--- src/rtl/vc_arbiter_router.sv ---
// Round-robin arbiter between four ingress VC FIFOs and four egress destination FIFOs.
// Pop -> capture -> push pipeline, with one push per cycle and a stall while any egress is almost full.
module vc_arbiter_router #(
  parameter int DATA_W   = 12,
  parameter int DEST_LSB = 10
) (
  input  logic                clk,
  input  logic                reset,
  input  logic [3:0]          state,
  input  logic [3:0]          in_empty,
  input  logic [4*DATA_W-1:0] in_data,
  input  logic [3:0]          out_afull,
  output logic [3:0]          pop,
  output logic [3:0]          push,
  output logic [DATA_W-1:0]   data_out,
  output logic [7:0]          words_fwd,
  output logic                idle
);

  typedef enum logic [3:0] {
    ST_RESET  = 4'b0001,
    ST_INIT   = 4'b0010,
    ST_IDLE   = 4'b0100,
    ST_ACTIVE = 4'b1000
  } gstate_e;

  logic [1:0]        ptr;
  logic              pend_valid;
  logic [1:0]        pend_sel;

  logic [3:0]        eligible;
  logic              grant_valid;
  logic [1:0]        grant_idx;
  logic [1:0]        cand;
  logic              do_pop;
  logic [1:0]        pop_idx;
  logic [DATA_W-1:0] cap_word;
  logic [1:0]        cap_dest;
  logic              sync_clear;

  // An input popped this cycle is locked out for one cycle so its empty flag can settle.
  // NOTE: every signal written in always_comb gets a default first, otherwise a path that skips it infers a latch.
  always_comb begin
    eligible    = ~in_empty & ~pop;
    grant_valid = 1'b0;
    grant_idx   = ptr;
    cand        = ptr;
    for (int k = 0; k < 4; k++) begin
      cand = ptr + 2'(k);
      if (!grant_valid && eligible[cand]) begin
        grant_valid = 1'b1;
        grant_idx   = cand;
      end
    end
  end

  assign do_pop     = grant_valid && (state == ST_ACTIVE) && !(|out_afull);
  assign sync_clear = (state == ST_RESET);

  always_comb begin
    pop_idx = 2'd0;
    for (int k = 0; k < 4; k++) begin
      if (pop[k]) pop_idx = 2'(k);
    end
  end

  // The FIFO popped in the previous cycle presents its word now; route it by its destination field.
  assign cap_word = in_data[pend_sel*DATA_W +: DATA_W];
  assign cap_dest = cap_word[DEST_LSB +: 2];

  // NOTE: sequential state uses non-blocking assignments so every register samples pre-edge values.
  always_ff @(posedge clk or negedge reset) begin
    if (!reset) begin
      pop        <= '0;
      push       <= '0;
      data_out   <= '0;
      words_fwd  <= '0;
      ptr        <= '0;
      pend_valid <= 1'b0;
      pend_sel   <= '0;
    end else if (sync_clear) begin
      pop        <= '0;
      push       <= '0;
      data_out   <= '0;
      words_fwd  <= '0;
      ptr        <= '0;
      pend_valid <= 1'b0;
      pend_sel   <= '0;
    end else begin
      pop <= do_pop ? (4'b0001 << grant_idx) : 4'b0000;
      if (do_pop) ptr <= grant_idx + 2'd1;

      // Words already popped always finish, whatever the global state does.
      pend_valid <= |pop;
      pend_sel   <= pop_idx;

      push <= pend_valid ? (4'b0001 << cap_dest) : 4'b0000;
      if (pend_valid) data_out <= cap_word;

      if (|push) words_fwd <= words_fwd + 8'd1;
    end
  end

  assign idle = !(|pop) && !pend_valid && !(|push);

endmodule

--- config.mk ---
export PLATFORM = asap7
export DESIGN_NAME = vc_arbiter_router
export DESIGN_NICKNAME = d
export VERILOG_FILES = /design/src/rtl/vc_arbiter_router.sv
export SDC_FILE = /design/constraint.sdc
export NUM_CORES = 1
export LEC_CHECK = 0
export ABC_AREA = 1
export BUFFER_PORTS_ARGS = -buffer_cell BUFx2_ASAP7_75t_R
export CAP_MARGIN = 10
export CORE_AREA = 1 1 9.3 9.5
export CORNER = TC
export CTS_BUF_LIST = BUFx4_ASAP7_75t_R BUFx8_ASAP7_75t_R
export CTS_CLUSTER_DIAMETER = 20
export DETAILED_ROUTE_END_ITERATION = 16
export DIE_AREA = 0 0 10.3 10.5
export PLACE_DENSITY = 0.94
export SLEW_MARGIN = 10
export SYNTH_ARGS = -nofsm -noshare
export SYNTH_HDL_FRONTEND = slang
export SYNTH_SLANG_ARGS = --single-unit
--- constraint.sdc ---
# times in ps, capacitances in fF
create_clock -name clk -period 645 [get_ports clk]
set_clock_uncertainty 5 [all_clocks]
set_input_delay 32.25 -clock clk [delete_from_list [all_inputs] [get_ports clk]]
set_output_delay 32.25 -clock clk [all_outputs]
set_load 1 [all_outputs]
# [Yosys cells after proc, flatten, opt, wreduce, memory -nomap -nowiden]
# Cells that the tools add are included.
[op_classes] add_sub_neg=5 mul=1 magnitude_cmp=4 eq_ne=2 n_shift=3 n_mux=30 bitwise_logic=3 n_reduce_logical=20
[op_table] operator="$shiftx A48 B7 Y12" n=1
[op_table] operator="$mux W12" n=2
[op_table] operator="$mux W2" n=8
[op_table] operator="$mux W4" n=4
[op_table] operator="$mux W8" n=2
[op_table] operator="$lt A2 B3 Y1 const B" n=4
[op_table] operator="$reduce_or A4 Y1" n=3
[op_table] operator="$mux W1" n=10
[op_table] operator="$add A8 B1 Y8 const B" n=1
[op_table] operator="$bmux W1 S2" n=4
[op_table] operator="$not A4 Y4" n=2
[op_table] operator="$shl A1 B2 Y4 const A" n=2
[op_table] operator="$logic_and A1 B1 Y1" n=7
[op_table] operator="$logic_not A1 Y1" n=7
[op_table] operator="$reduce_bool A2 Y1" n=3
[op_table] operator="$add A2 B1 Y2 const B" n=2
[op_table] operator="$add A2 B2 Y2 const B" n=2
[op_table] operator="$and A4 B4 Y4" n=1
[op_table] operator="$eq A4 B1 Y1 const B" n=1
[op_table] operator="$eq A4 B4 Y1 const B" n=1
[op_table] operator="$mul A2 B2 Y4 const B" n=1
[word_totals] ff_bits=33 input_bits=62 output_inout_bits=29

# [Depth between registers and ports, before layout]
# Gate-level depths: netlist (run 1).
[depth] ltp_word=18 ltp_mapped=13

# [Worst setup path before layout (run 1)]
# No wires, ideal clock.
[synth_timing] path_type="flip-flop to flip-flop" from="register ptr[0]" to="register ptr[1]" t_arrival_ps=295.4 required_ps=617.1 slack_ps=321.7 stages_incl_launch_ff=13 path_buffers=1 synth_period_minus_slack_ps=323.3 path_cell_list="DFFASRHQNx1 INVx2 BUFx6f AOI21x1 OAI21x1 NAND2x2 NAND2x2 NOR2x2 NAND2x2 NAND2x2 AOI21x1 AOI21x1 AOI21x1"
[synth_between] elab_chain_len=15 word_cells_on_any_way=30 classes_between="add/sub: 4; mux: 17; reduce/logical: 9"
[synth_lines] item="start: declaration" line="27" source="logic [1:0] ptr;"
[synth_lines] item="start signal: assignment" line="91" source="if (do_pop) ptr <= grant_idx + 2'd1;"
[synth_lines] item="parallel branches: the longest is 15 deep, another holds $add A2 B1 Y2"
# Parallel ways; which one is timed is not known. The select of a mux whose other input is x is not followed.
# A chain may end at the register's enable or synchronous reset.

# [Final worst setup path (run 1)]
[layout_timing] from="register pend_sel[0]" to="register push[0]"
[layout_between] elab_chain_len=5
[layout_lines] item="start: declaration" line="29" source="logic [1:0] pend_sel;"
[layout_lines] item="start signal: assignment" line="95" source="pend_sel <= pop_idx;"
[layout_lines] item="$mul A2 B2 Y4" line="68" source="assign cap_word = in_data[pend_sel*DATA_W +: DATA_W];"
[layout_lines] item="$shiftx A48 B7 Y12" line="68"
[layout_lines] item="$shl A1 B2 Y4" line="97" source="push <= pend_valid ? (4'b0001 << cap_dest) : 4'b0000;"
[layout_lines] item="$mux W4" line="97"
[layout_lines] item="$mux W4" line="81" source="end else if (sync_clear) begin"
[layout_lines] item="end signal: assignment" line="97"
[layout_lines] item="end: declaration" line="14" source="output logic [3:0] push,"
# Every way passes these cells.

==> metrics.txt, run 1 <==
status=complete, no violations; fraction of layout cells with a size suffix above 1=around 41%; post-synth top area share=34.6%; # diodes=0; cell area after placement=between 40 and 50 um^2; antenna viol nets, final=0; Total GRT Usage=9.11%; IO buf count=90; register cell area after layout=between 10 and 15 um^2; fin area=45.5 um^2; final hold vios=0; Sw Ratio=45.2%; total CTS buffers=5; Tmin final=~420 ps; CTS max path bufs=2; GPL Wtd Cong=around 0.52; setup violators final=0; PD cells=3950 nW/um^2; Rows=31; Synthesis Warnings=1; crit path capture type=flip-flop; worst-path fanout max=25; Worst Hold Class=in2async; Die H=around 11 um; M2 wire length=263 um; WL per Instance=1.66 um; post-route setup TNS=0 ps; Setup crit start kind=flip-flop; Vias=2920; WL M4=around 95 um; Clock power frac=20.8%; maximum VDD drop=0.00105 V; GRT Residual Overflow=0; root buf cell=BUFx4; first-pass GRT wire length=1280 um; core area=69.2 um^2; Layout Area Growth over Synthesis=25.7%; CP Launch Point=pend_sel[0]$_DFF_PN0_; Cells after DPL=about 460; H-tree Lvls=2; critical path class=reg2reg; DR WL M3=373 um; hpwl dp=619 um; arrival time worst endpoint=roughly 460 ps; Avg Inst Size Synth=0.126 um^2; part of the cycle the worst path needs=65.8%; vias in the first global route=2884; Reg-to-Reg Start=pend_sel[0]$_DFF_PN0_; max-slew violations=0; synthesis-stage register bit count=33; Yosys top cell by area=DFFASRHQNx1; Combinational Power Share=about 50%; I/O pin count=91; post-synthesis sequential area ratio=around a third; fmax=2350 MHz; # fillers=372; TritonCTS clock tree=built; Die ar.=108 um^2; Starting DRT DRC Count=68; MaxCap Viol Count=0; Min Hold Slack=10.8 ps; Non-Filler Instances=approximately 470; Die X=10.3 um; largest cells by area after synthesis=DFFASRHQNx1, AO21x1, OA21x2, AOI21x1, OAI21x1; DR pass1 iterations=4; cell internal pwr=98.4 uW; Routed WL=776 um; nets@finish=around 470; Clock Sinks=33; Synth cell types=30; Cell Area, Synth=36.2 um^2; Critical Path RT=678 ps; multi-input logic area=between 20 and 25 um^2; drt via density=6.25; Worst-Skew Late Latency=about 54 ps; Post-Syn Instances=287; DRC Markers=0; unrepaired setup endpoints after global routing=no; largest net degree at the start of global routing=34; net switching power=81.2 uW; Worst-path clk slew=19 ps; worst rel slew slack=a little over two fifths; register share of total power=27.9%; cell leakage power=0.0347 uW; Slew @ Worst Pin=between 150 and 200 ps; Starting Density=52.4%
## registers in the layout, indices dropped and copies added (netlist names)
signal,count
data_out,12
pend_sel,2
pend_valid,1
pop,4
ptr,2
push,4
words_fwd,8
## per-layer routing
metal | GRT usage, % | part of all wire [%]
M2 | 19.1 | 34
M3 | 18.8 | 48
M4 | 2.72 | 12
M5 | 3.82 | 5.5
M6 | 0 | 0
M7 | 0 | 0
## synth_stat cells
library cell  count
NAND2x1          14
AO21x1           30
BUFx2            10
OR4x1             3
INVx2             7
XOR2x1            2
BUFx4f            1
OR4x2             1
XNOR2x2           1
XOR2x2            1
AND3x2            1
TIEHIx1           1
OA21x2           22
AO21x2            1
AOI21x1          17
AO22x1           11
NAND3x1           4
AND5x1            1
AO32x1            1
AND2x2           18
OAI21x1          17
BUFx12f           1
NAND2x2          10
NOR2x2            5
BUFx6f            1
DFFASRHQNx1      33
INVx1            42
AND3x1           17
OR3x1             1
NOR2x1           13
## worst max-delay path: stages, from the launching register on
cell,delay (ps)
DFFASRHQNx1,131
INVx1,119
OA21x2,47
OA21x2,18
AO21x1,34
INVx1,20
AND3x1,26
## power by group through the flow
stage | logic, uW | clock network, uW | registers [uW]
finish | 92.1 | 37.4 | 50.1
global route | 97.0 | 40.1 | 50.4
CTS | 92.5 | 38.0 | 50.1
detailed placement | 92.1 | 0 | 51.3
global placement | 90.5 | 0 | 51.1
floorplan | 79.9 | 0 | 47.2
## timing repair
item | 4_1_cts | 5_1_grt
setup buffers | 0 | 0
hold buffers | 1 | 0
hold endpoints to repair | 28 | 0
gates resized for setup | 0 | 0
## cells by family (layout without fill, tap and decap cells)
family | count (synthesis) | in the layout | share of synthesized area (%)
simple gates | 88 | 88 | 24.8
buf+inv | 62 | 148 | 9.67
compound gates | 99 | 99 | 29.0
flops | 33 | 33 | 34.6
other cells | 1 | 33 | 0.121
xor+xnor | 4 | 4 | 1.85
## cell usage in the layout (no fill, tap or decap), types with 13 or more instances in the layout
master,count
AND2x2,18
AND3x1,17
AO21x1,30
AOI21x1,17
BUFx2,91
DFFASRHQNx1,33
INVx1,42
NAND2x1,14
NOR2x1,13
OA21x2,22
OAI21x1,17
TIEHIx1,33
## final cells by class
type                       count  area share (%)
clock buffer                   6            1.35
clock inverter                 2           0.256
inverter                      49            4.93
multi-input combinational    191            44.3
sequential                    33            27.5
tap                           62            3.97
tie                           33            3.17
timing repair buffer          91            14.6
## per-stage QoR
step | setup slack, ps | utilization [%] | total power, uW
final | 220 | 65.8 | 180
after global placement | 237 | 64.7 | 142
after floorplan | 322 | - | 127
after CTS | 229 | 65.8 | 181
after global routing | 210 | 65.8 | 188
after detailed placement | 230 | 64.7 | 143
## worst paths after layout
| kind | endpoint | slack (ps) | cells after the start |
|---|---|---|---|
| worst max-delay path | push[0]$_DFF_PN0_ | 220 | 6 |
| worst min-delay path | data_out[9]$_DFFE_PN0P_ | 11 | 2 |
| worst max register to register | push[0]$_DFF_PN0_ | 220 | 6 |
| worst min register to register | words_fwd[2]$_DFFE_PN0P_ | 65 | 2 |
| max in group asynchronous | data_out[11]$_DFFE_PN0P_ | 592 | 2 |
| min in group clk | push[0]$_DFF_PN0_ | 17 | 4 |
Note: power is estimated with default switching activity, not from simulation.
==> inputs of run 2 (changes only) <==
Settings changed: ABC_AREA 1 to 0, CORE_AREA 1 1 9.3 9.5 to 1 1 9.1 9.3, DIE_AREA 0 0 10.3 10.5 to 0 0 10.1 10.3, PLACE_DENSITY 0.94 to 0.93.
Clock period 645 ps to 398 ps, I/O delays scaled along.
==> run 2 against run 1 <==
Synthesized cell count shrank 3.8%. Critical endpoint is now data_out[11]$_DFFE_PN0P_. Die area fell by 3.8%. Via count is 4.2% lower. Largest cell class unchanged.
==> metrics.txt, run 2 <==
Layout Area Growth over Synthesis=29.6% (was 25.7%); Yosys top cell by area=DFFASRHQNx1 (unchanged); first-pass GRT wire length=1230 um (was 1280 um); Critical path destination=data_out[11]$_DFFE_PN0P_ (was push[0]$_DFF_PN0_); Worst-Skew Late Latency=54 ps (about the same); final worst slack=89.6 ps (was 220 ps); post-synth top area share=37.4% (was 34.6%); DRC Markers=0 (unchanged); flop-to-flop setup slack=90 ps (was 220 ps); antenna viol nets, final=0 (unchanged); Min Hold Slack=9.52 ps (was 10.8 ps); largest cells by area after synthesis=DFFASRHQNx1, OA211x2, INVx1, NAND2x1, NOR2x1 (was DFFASRHQNx1, AO21x1, OA21x2, AOI21x1, OAI21x1); vias in the first global route=2879 (was 2884); post-route setup TNS=0 ps (unchanged); Avg Inst Size Synth=0.121 um^2 (was 0.126 um^2); most used cells in the layout excluding fill and tap cells=BUFx2, INVx1, DFFASRHQNx1, TIEHIx1, NAND2x1 (was BUFx2, INVx1, DFFASRHQNx1, TIEHIx1, AO21x1); Setup crit start kind=flip-flop (unchanged); crit path capture type=flip-flop (unchanged); Reg-to-Reg Start=pend_sel[0]$_DFF_PN0_ (unchanged); GPL Wtd Cong=0.552 (was 0.519); Synthesis Warnings=1 (unchanged); Worst Hold Class=in2reg (was in2async); Die ar.=104 um^2 (was 108 um^2); most frequent cells after synthesis=INVx1, DFFASRHQNx1, NAND2x1, OA211x2, NOR2x1 (was INVx1, DFFASRHQNx1, AO21x1, OA21x2, AND2x2); cell leakage power=0.0339 uW (was 0.0347 uW); fraction of layout cells with a size suffix above 1=40.5% (was 41.0%); Worst-path clk slew=20 ps (was 19 ps); count leader, synth=INVx1 (unchanged); Non-Filler Instances=455 (was 467); Synth cell types=37 (was 30); multi-input logic area=17.0 um^2 (was 20.1 um^2); pre-CTS WS=92.7 ps (was 230 ps); fmax=3240 MHz (was 2350 MHz); CTS max path bufs=2 (unchanged); FFs w/ async S/R, synth=100% (unchanged); # fillers=355 (was 372); Die X=10.1 um (was 10.3 um); nets@finish=456 (was 466); core area=65.2 um^2 (was 69.2 um^2); register cell area after layout=12.5 um^2 (unchanged); setup violators final=0 (unchanged); reg-to-reg endpoint=data_out[11]$_DFFE_PN0P_ (was push[0]$_DFF_PN0_); Slowest cell on crit path=DFFASRHQNx1 (unchanged); largest net degree at the start of global routing=49 (was 34); Post-Syn Instances=276 (was 287); max reg flops=12 (unchanged); MaxCap Viol Count=0 (unchanged); Slew @ Worst Pin=156 ps (was 184 ps); dominant synthesized flop cell=DFFASRHQNx1 (unchanged); IO buf count=90 (unchanged); Routed WL=752 um (was 776 um); most used cell along the critical path=AO21x1; Die H=10.3 um (was 10.5 um); H-tree Lvls=2 (unchanged); hpwl dp=613 um (was 619 um); I/O pin count=91 (unchanged); arrival time worst endpoint=341 ps (was 457 ps); unrepaired setup endpoints after global routing=no (unchanged); worst rel slew slack=51.4% (was 42.4%); root buf cell=BUFx4 (unchanged); Cells after DPL=444 (was 458); post-synthesis sequential area ratio=37.4% (was 34.6%); setup bufs post-CTS=0 (unchanged); maximum VDD drop=0.00161 V (was 0.00105 V); part of the cycle the worst path needs=77.5% (was 65.8%); commonest non-fill, non-tap cell in the layout=BUFx2 (unchanged); Rows=30 (was 31); DR pass1 iterations=4 (unchanged); total CTS buffers=5 (unchanged); Clock Sinks=33 (unchanged); Starting Density=51.3% (was 52.4%); TritonCTS clock tree=built (unchanged); Critical Path RT=430 ps (was 678 ps); max-slew violations=0 (unchanged); final hold vios=0 (unchanged); worst-path fanout max=13 (was 25); critical path class=reg2reg (unchanged); Total GRT Usage=9.14% (was 9.11%); Starting DRT DRC Count=64 (was 68); Critical Path, Cell by Cell=INVx1 -> OA211x2 -> AO21x1 -> NOR2x1 -> AO21x1 -> AND2x2 (was INVx1 -> OA21x2 -> OA21x2 -> AO21x1 -> INVx1 -> AND3x1); WL per Instance=1.65 um (was 1.66 um); GRT Residual Overflow=0 (unchanged); CP Launch Point=pend_sel[0]$_DFF_PN0_ (unchanged); PD cells=4320 nW/um^2 (was 3950 nW/um^2); drt via density=6.15 (was 6.25); Worst R2R Path Depth=6 (unchanged); Crit path largest cell delay=94 ps (was 131 ps); # diodes=0 (unchanged); synthesis-stage register bit count=33 (unchanged); Cell Area, Synth=33.4 um^2 (was 36.2 um^2); Tmin final=308 ps (was 425 ps); status=complete, no violations (unchanged); Largest Register=data_out (unchanged); Vias=2797 (was 2920); Regs by FF count=data_out (12), words_fwd (8) (unchanged)
==> run 2: cell count changes after synthesis, sizes merged, moves of 10 or more <==
cell | previous run | this run
OR3 | 1 | 17
OA211 | 0 | 24
OA21 | 22 | 12
AOI21 | 17 | 1
INV | 49 | 64
AO21 | 31 | 9
AO22 | 11 | 1
OAI21 | 17 | 3
==> run 2: area by class of cell <==
| class | instances | share of cell area, % |
|---|---|---|
| flip-flops and latches | 33 | 28.9 |
| clock inverters | 1 | 0.135 |
| tie cells | 33 | 3.33 |
| well taps | 60 | 4.04 |
| multi-input cells | 163 | 39.2 |
| inverters | 64 | 6.49 |
| clock buffers | 7 | 1.99 |
| repair buffers | 94 | 16.0 |
==> run 2: report_power, final <==
| part | internal, uW | total [uW] | switching [uW] |
|---|---|---|---|
| clock | 40.0 | 72.8 | 32.8 |
| combinational | 25.2 | 49.2 | 24.0 |
| sequential | 61.7 | 65.4 | 3.67 |
| total | 127 | 187 | 60.4 |
==> run 2: logic make-up after synthesis <==
kind of cell | Yosys count | share of synthesized area (%)
and+or+nand+nor | 97 | 27.1
buffers and inverters | 79 | 11.7
AOI/OAI and AO/OA | 63 | 22.1
DFF | 33 | 37.4
xor gates and xnor gates | 3 | 1.48
other | 1 | 0.131
==> run 2: routing by layer <==
| layer | track usage [%] | part of all wire, % | wire length (um) |
|---|---|---|---|
| M7 | 0 | 0 | 0 |
| M2 | 17.5 | 30 | 226 |
| M4 | 2.99 | 10 | 76 |
| M5 | 5.05 | 8.9 | 67 |
| M6 | 0 | 0 | 0 |
| M3 | 19.1 | 51 | 382 |
==> run 2: worst min path at each step <==
| stage | startpoint | endpoint | slack (ps) | cells past startpoint |
|---|---|---|---|---|
| 2_1_floorplan | reset | data_out[0]$_DFFE_PN0P_ | -6 | 0 |
| 3_3_place_gp | reset | data_out[3]$_DFFE_PN0P_ | 44 | 1 |
| 3_5_place_dp | reset | pend_sel[1]$_DFF_PN0_ | 44 | 1 |
| 4_1_cts | state[0] | pop[0]$_DFF_PN0_ | 9 | 4 |
| 5_1_grt | state[0] | pop[2]$_DFF_PN0_ | 10 | 4 |
| 6_report | state[0] | pop[0]$_DFF_PN0_ | 10 | 4 |
==> run 2: per-stage QoR <==
step	cell area [um^2]	power (uW)	util (%)
finish	43.3	187	66.5
global route	43.3	193	66.5
CTS	43.3	188	66.5
detailed placement	42.2	116	64.7
global placement	42.2	115	64.7
floorplan	34.8	95.7	-
==> run 2: worst max-delay path: cells and delay by family, from the launching register on <==
kind	cells	cell delay, ps
AOI/OAI and AO/OA	3	108
buffers and inverters	1	50
and+or+nand+nor	2	35
DFF	1	94
==> run 2: repair_timing <==
| item | in CTS | in global routing |
|---|---|---|
| hold buffers | 3 | 0 |
| resized for setup | 0 | 0 |
| endpoints found under the hold margin | 33 | 0 |
==> inputs of run 3 (changes only) <==
Clock period 398 ps to 310 ps, I/O delays scaled along.
==> run 3 against run 2 <==
First-iteration DRC count rose by 20%. Final cell count grew 0.44%. Power is 20% higher. Utilization about the same. Clock-buffer cell count down 2. Critical endpoint is now ptr[1]$_DFFE_PN0P_. Non-clock buffer count increased by 2. Hold slack worse by 3.5 ps. Register-to-register slack got worse by 66 ps. Sequential power up 28%.
==> metrics.txt, run 3 (synthesized netlist as in run 2, its figures left out) <==
status=complete, no violations (unchanged); I/O pin count=91 (unchanged); Starting Density=51.3% (unchanged); Regs by FF count=data_out (12), words_fwd (8) (unchanged); TritonCTS clock tree=built (unchanged); Slew @ Worst Pin=149 ps (was 156 ps); register cell area after layout=12.5 um^2 (unchanged); worst rel slew slack=53.4% (was 51.4%); final hold vios=0 (unchanged); Clock Sinks=33 (unchanged); Setup crit start kind=flip-flop (unchanged); commonest non-fill, non-tap cell in the layout=BUFx2 (unchanged); net switching power=80.6 uW (was 60.4 uW); cells resized by post-CTS repair=0 (unchanged); MaxCap Viol Count=0 (unchanged); Largest Register=data_out (unchanged); fraction of layout cells with a size suffix above 1=40.8% (was 40.5%); CTS max path bufs=2 (unchanged); cell area after placement=42.5 um^2 (was 42.2 um^2); unrepaired setup endpoints after global routing=no (unchanged); crit path capture type=flip-flop (unchanged); antenna viol nets, final=0 (unchanged); CP Launch Point=pop[3]$_DFF_PN0_ (was pend_sel[0]$_DFF_PN0_); core area=65.2 um^2 (unchanged); PD cells=5190 nW/um^2 (was 4320 nW/um^2); Tmin final=286 ps (was 308 ps); flop-to-flop setup slack=24 ps (was 90 ps); Rows=30 (unchanged); part of the cycle the worst path needs=92.4% (was 77.5%); Worst-Skew Late Latency=55 ps (was 54 ps); root buf cell=BUFx4 (unchanged); Total GRT Usage=9.08% (was 9.14%); max reg flops=12 (unchanged); drt via density=6.20 (was 6.15); max-slew violations=0 (unchanged); total CTS buffers=5 (unchanged); setup bufs post-CTS=0 (unchanged); # fillers=357 (was 355); Worst Hold Class=in2async (was in2reg); Vias=2835 (was 2797); Worst-path clk slew=21 ps (was 20 ps); Critical Path RT=342 ps (was 430 ps); Worst R2R Path Depth=5 (was 6); critical path class=reg2reg (unchanged); GPL Wtd Cong=0.535 (was 0.552); hpwl dp=612 um (was 613 um); most used cells in the layout excluding fill and tap cells=BUFx2, INVx1, DFFASRHQNx1, TIEHIx1, NAND2x1 (unchanged); largest net degree at the start of global routing=49 (unchanged); fin area=43.3 um^2 (about the same); GRT Residual Overflow=0 (unchanged); fmax=3490 MHz (was 3240 MHz); multi-input logic area=17.0 um^2 (unchanged); Die ar.=104 um^2 (unchanged); post-route setup TNS=0 ps (unchanged); Sw Ratio=35.9% (was 32.3%); vias in the first global route=2809 (was 2879); Combinational Power Share=28.1% (was 26.3%); maximum VDD drop=0.00170 V (was 0.00161 V); # diodes=0 (unchanged); IO buf count=90 (unchanged); DR pass1 iterations=2 (was 4); worst-path fanout max=8 (was 13); setup violators final=0 (unchanged); Starting DRT DRC Count=77 (was 64); Die H=10.3 um (unchanged); Die X=10.1 um (unchanged); reg-to-reg endpoint=ptr[1]$_DFFE_PN0P_ (was data_out[11]$_DFFE_PN0P_); DRC Markers=0 (unchanged); cell internal pwr=144 uW (was 127 uW); arrival time worst endpoint=319 ps (was 341 ps); Clock power frac=34.5% (was 38.9%); Routed WL=748 um (was 752 um); H-tree Lvls=2 (unchanged); cell leakage power=0.0341 uW (was 0.0339 uW); Layout Area Growth over Synthesis=29.5% (was 29.6%); nets@finish=458 (was 456); register share of total power=37.4% (was 34.9%); WL per Instance=1.64 um (was 1.65 um); Reg-to-Reg Start=pop[3]$_DFF_PN0_ (was pend_sel[0]$_DFF_PN0_); first-pass GRT wire length=1230 um (about the same)
-- run 3: worst max path at each step --
| stage | endpoint | cells past startpoint |
|---|---|---|
| after floorplan | words_fwd[7]$_DFFE_PN0P_ | 6 |
| after global placement | ptr[1]$_DFFE_PN0P_ | 5 |
| after detailed placement | ptr[1]$_DFFE_PN0P_ | 5 |
| after CTS | words_fwd[7]$_DFFE_PN0P_ | 6 |
| after global routing | ptr[1]$_DFFE_PN0P_ | 5 |
| final | ptr[1]$_DFFE_PN0P_ | 5 |
-- run 3: cell type report --
type | count | area share [%]
tie | 33 | 3.33
multi-input combinational | 163 | 39.2
timing repair buffer | 96 | 16.4
inverter | 64 | 6.50
sequential | 33 | 28.9
clock inverter | 3 | 0.471
clock buffer | 5 | 1.18
tap | 60 | 4.04
-- run 3: critical path, stage by stage (launching register included) --
cell and delay [ps]:
DFFASRHQNx1 93, AO32x1 46, AO32x1 40, OR3x1 38
OA22x2 33, NAND3x2 12
-- run 3: repair_timing --
| action | in CTS | in global routing |
|---|---|---|
| setup endpoints to repair | 0 | 0 |
| endpoints found under the hold margin | 33 | 0 |
| hold buffers | 2 | 0 |
-- run 3: through the flow --
stage                     hold slack, ps  setup slack [ps]  utilization, %  total power (uW)  cells
after floorplan                    -10.7              39.7               -               123    308
after global placement              39.6              30.7            65.1               147    447
after detailed placement            39.8              25.5            65.1               148    447
after CTS                           6.38              24.8            66.5               224    457
after global routing                6.94              19.2            66.5               232    457
final                               6.03              23.6            66.5               225    457
-- run 3: power by group through the flow --
stage / combinational, uW / clock, uW / sequential [uW]
finish: 63.1 / 77.6 / 84.0
global route: 66.5 / 81.5 / 84.3
CTS: 62.9 / 77.4 / 83.9
detailed placement: 62.3 / 0 / 86.1
global placement: 61.3 / 0 / 86.0
floorplan: 37.8 / 0 / 85.1
-- run 3: layer usage --
| metal | vias up | wire length (um) | track usage [%] | share of wire [%] |
|---|---|---|---|---|
| M7 | - | 0 | 0 | 0 |
| M3 | 214 | 376 | 18.3 | 50 |
| M1 | 1102 | - | - | - |
| M6 | 0 | 0 | 0 | 0 |
| M5 | 0 | 62 | 4.81 | 8.3 |
| M4 | 70 | 81 | 3.38 | 11 |
| M2 | 1449 | 227 | 18.0 | 30 |
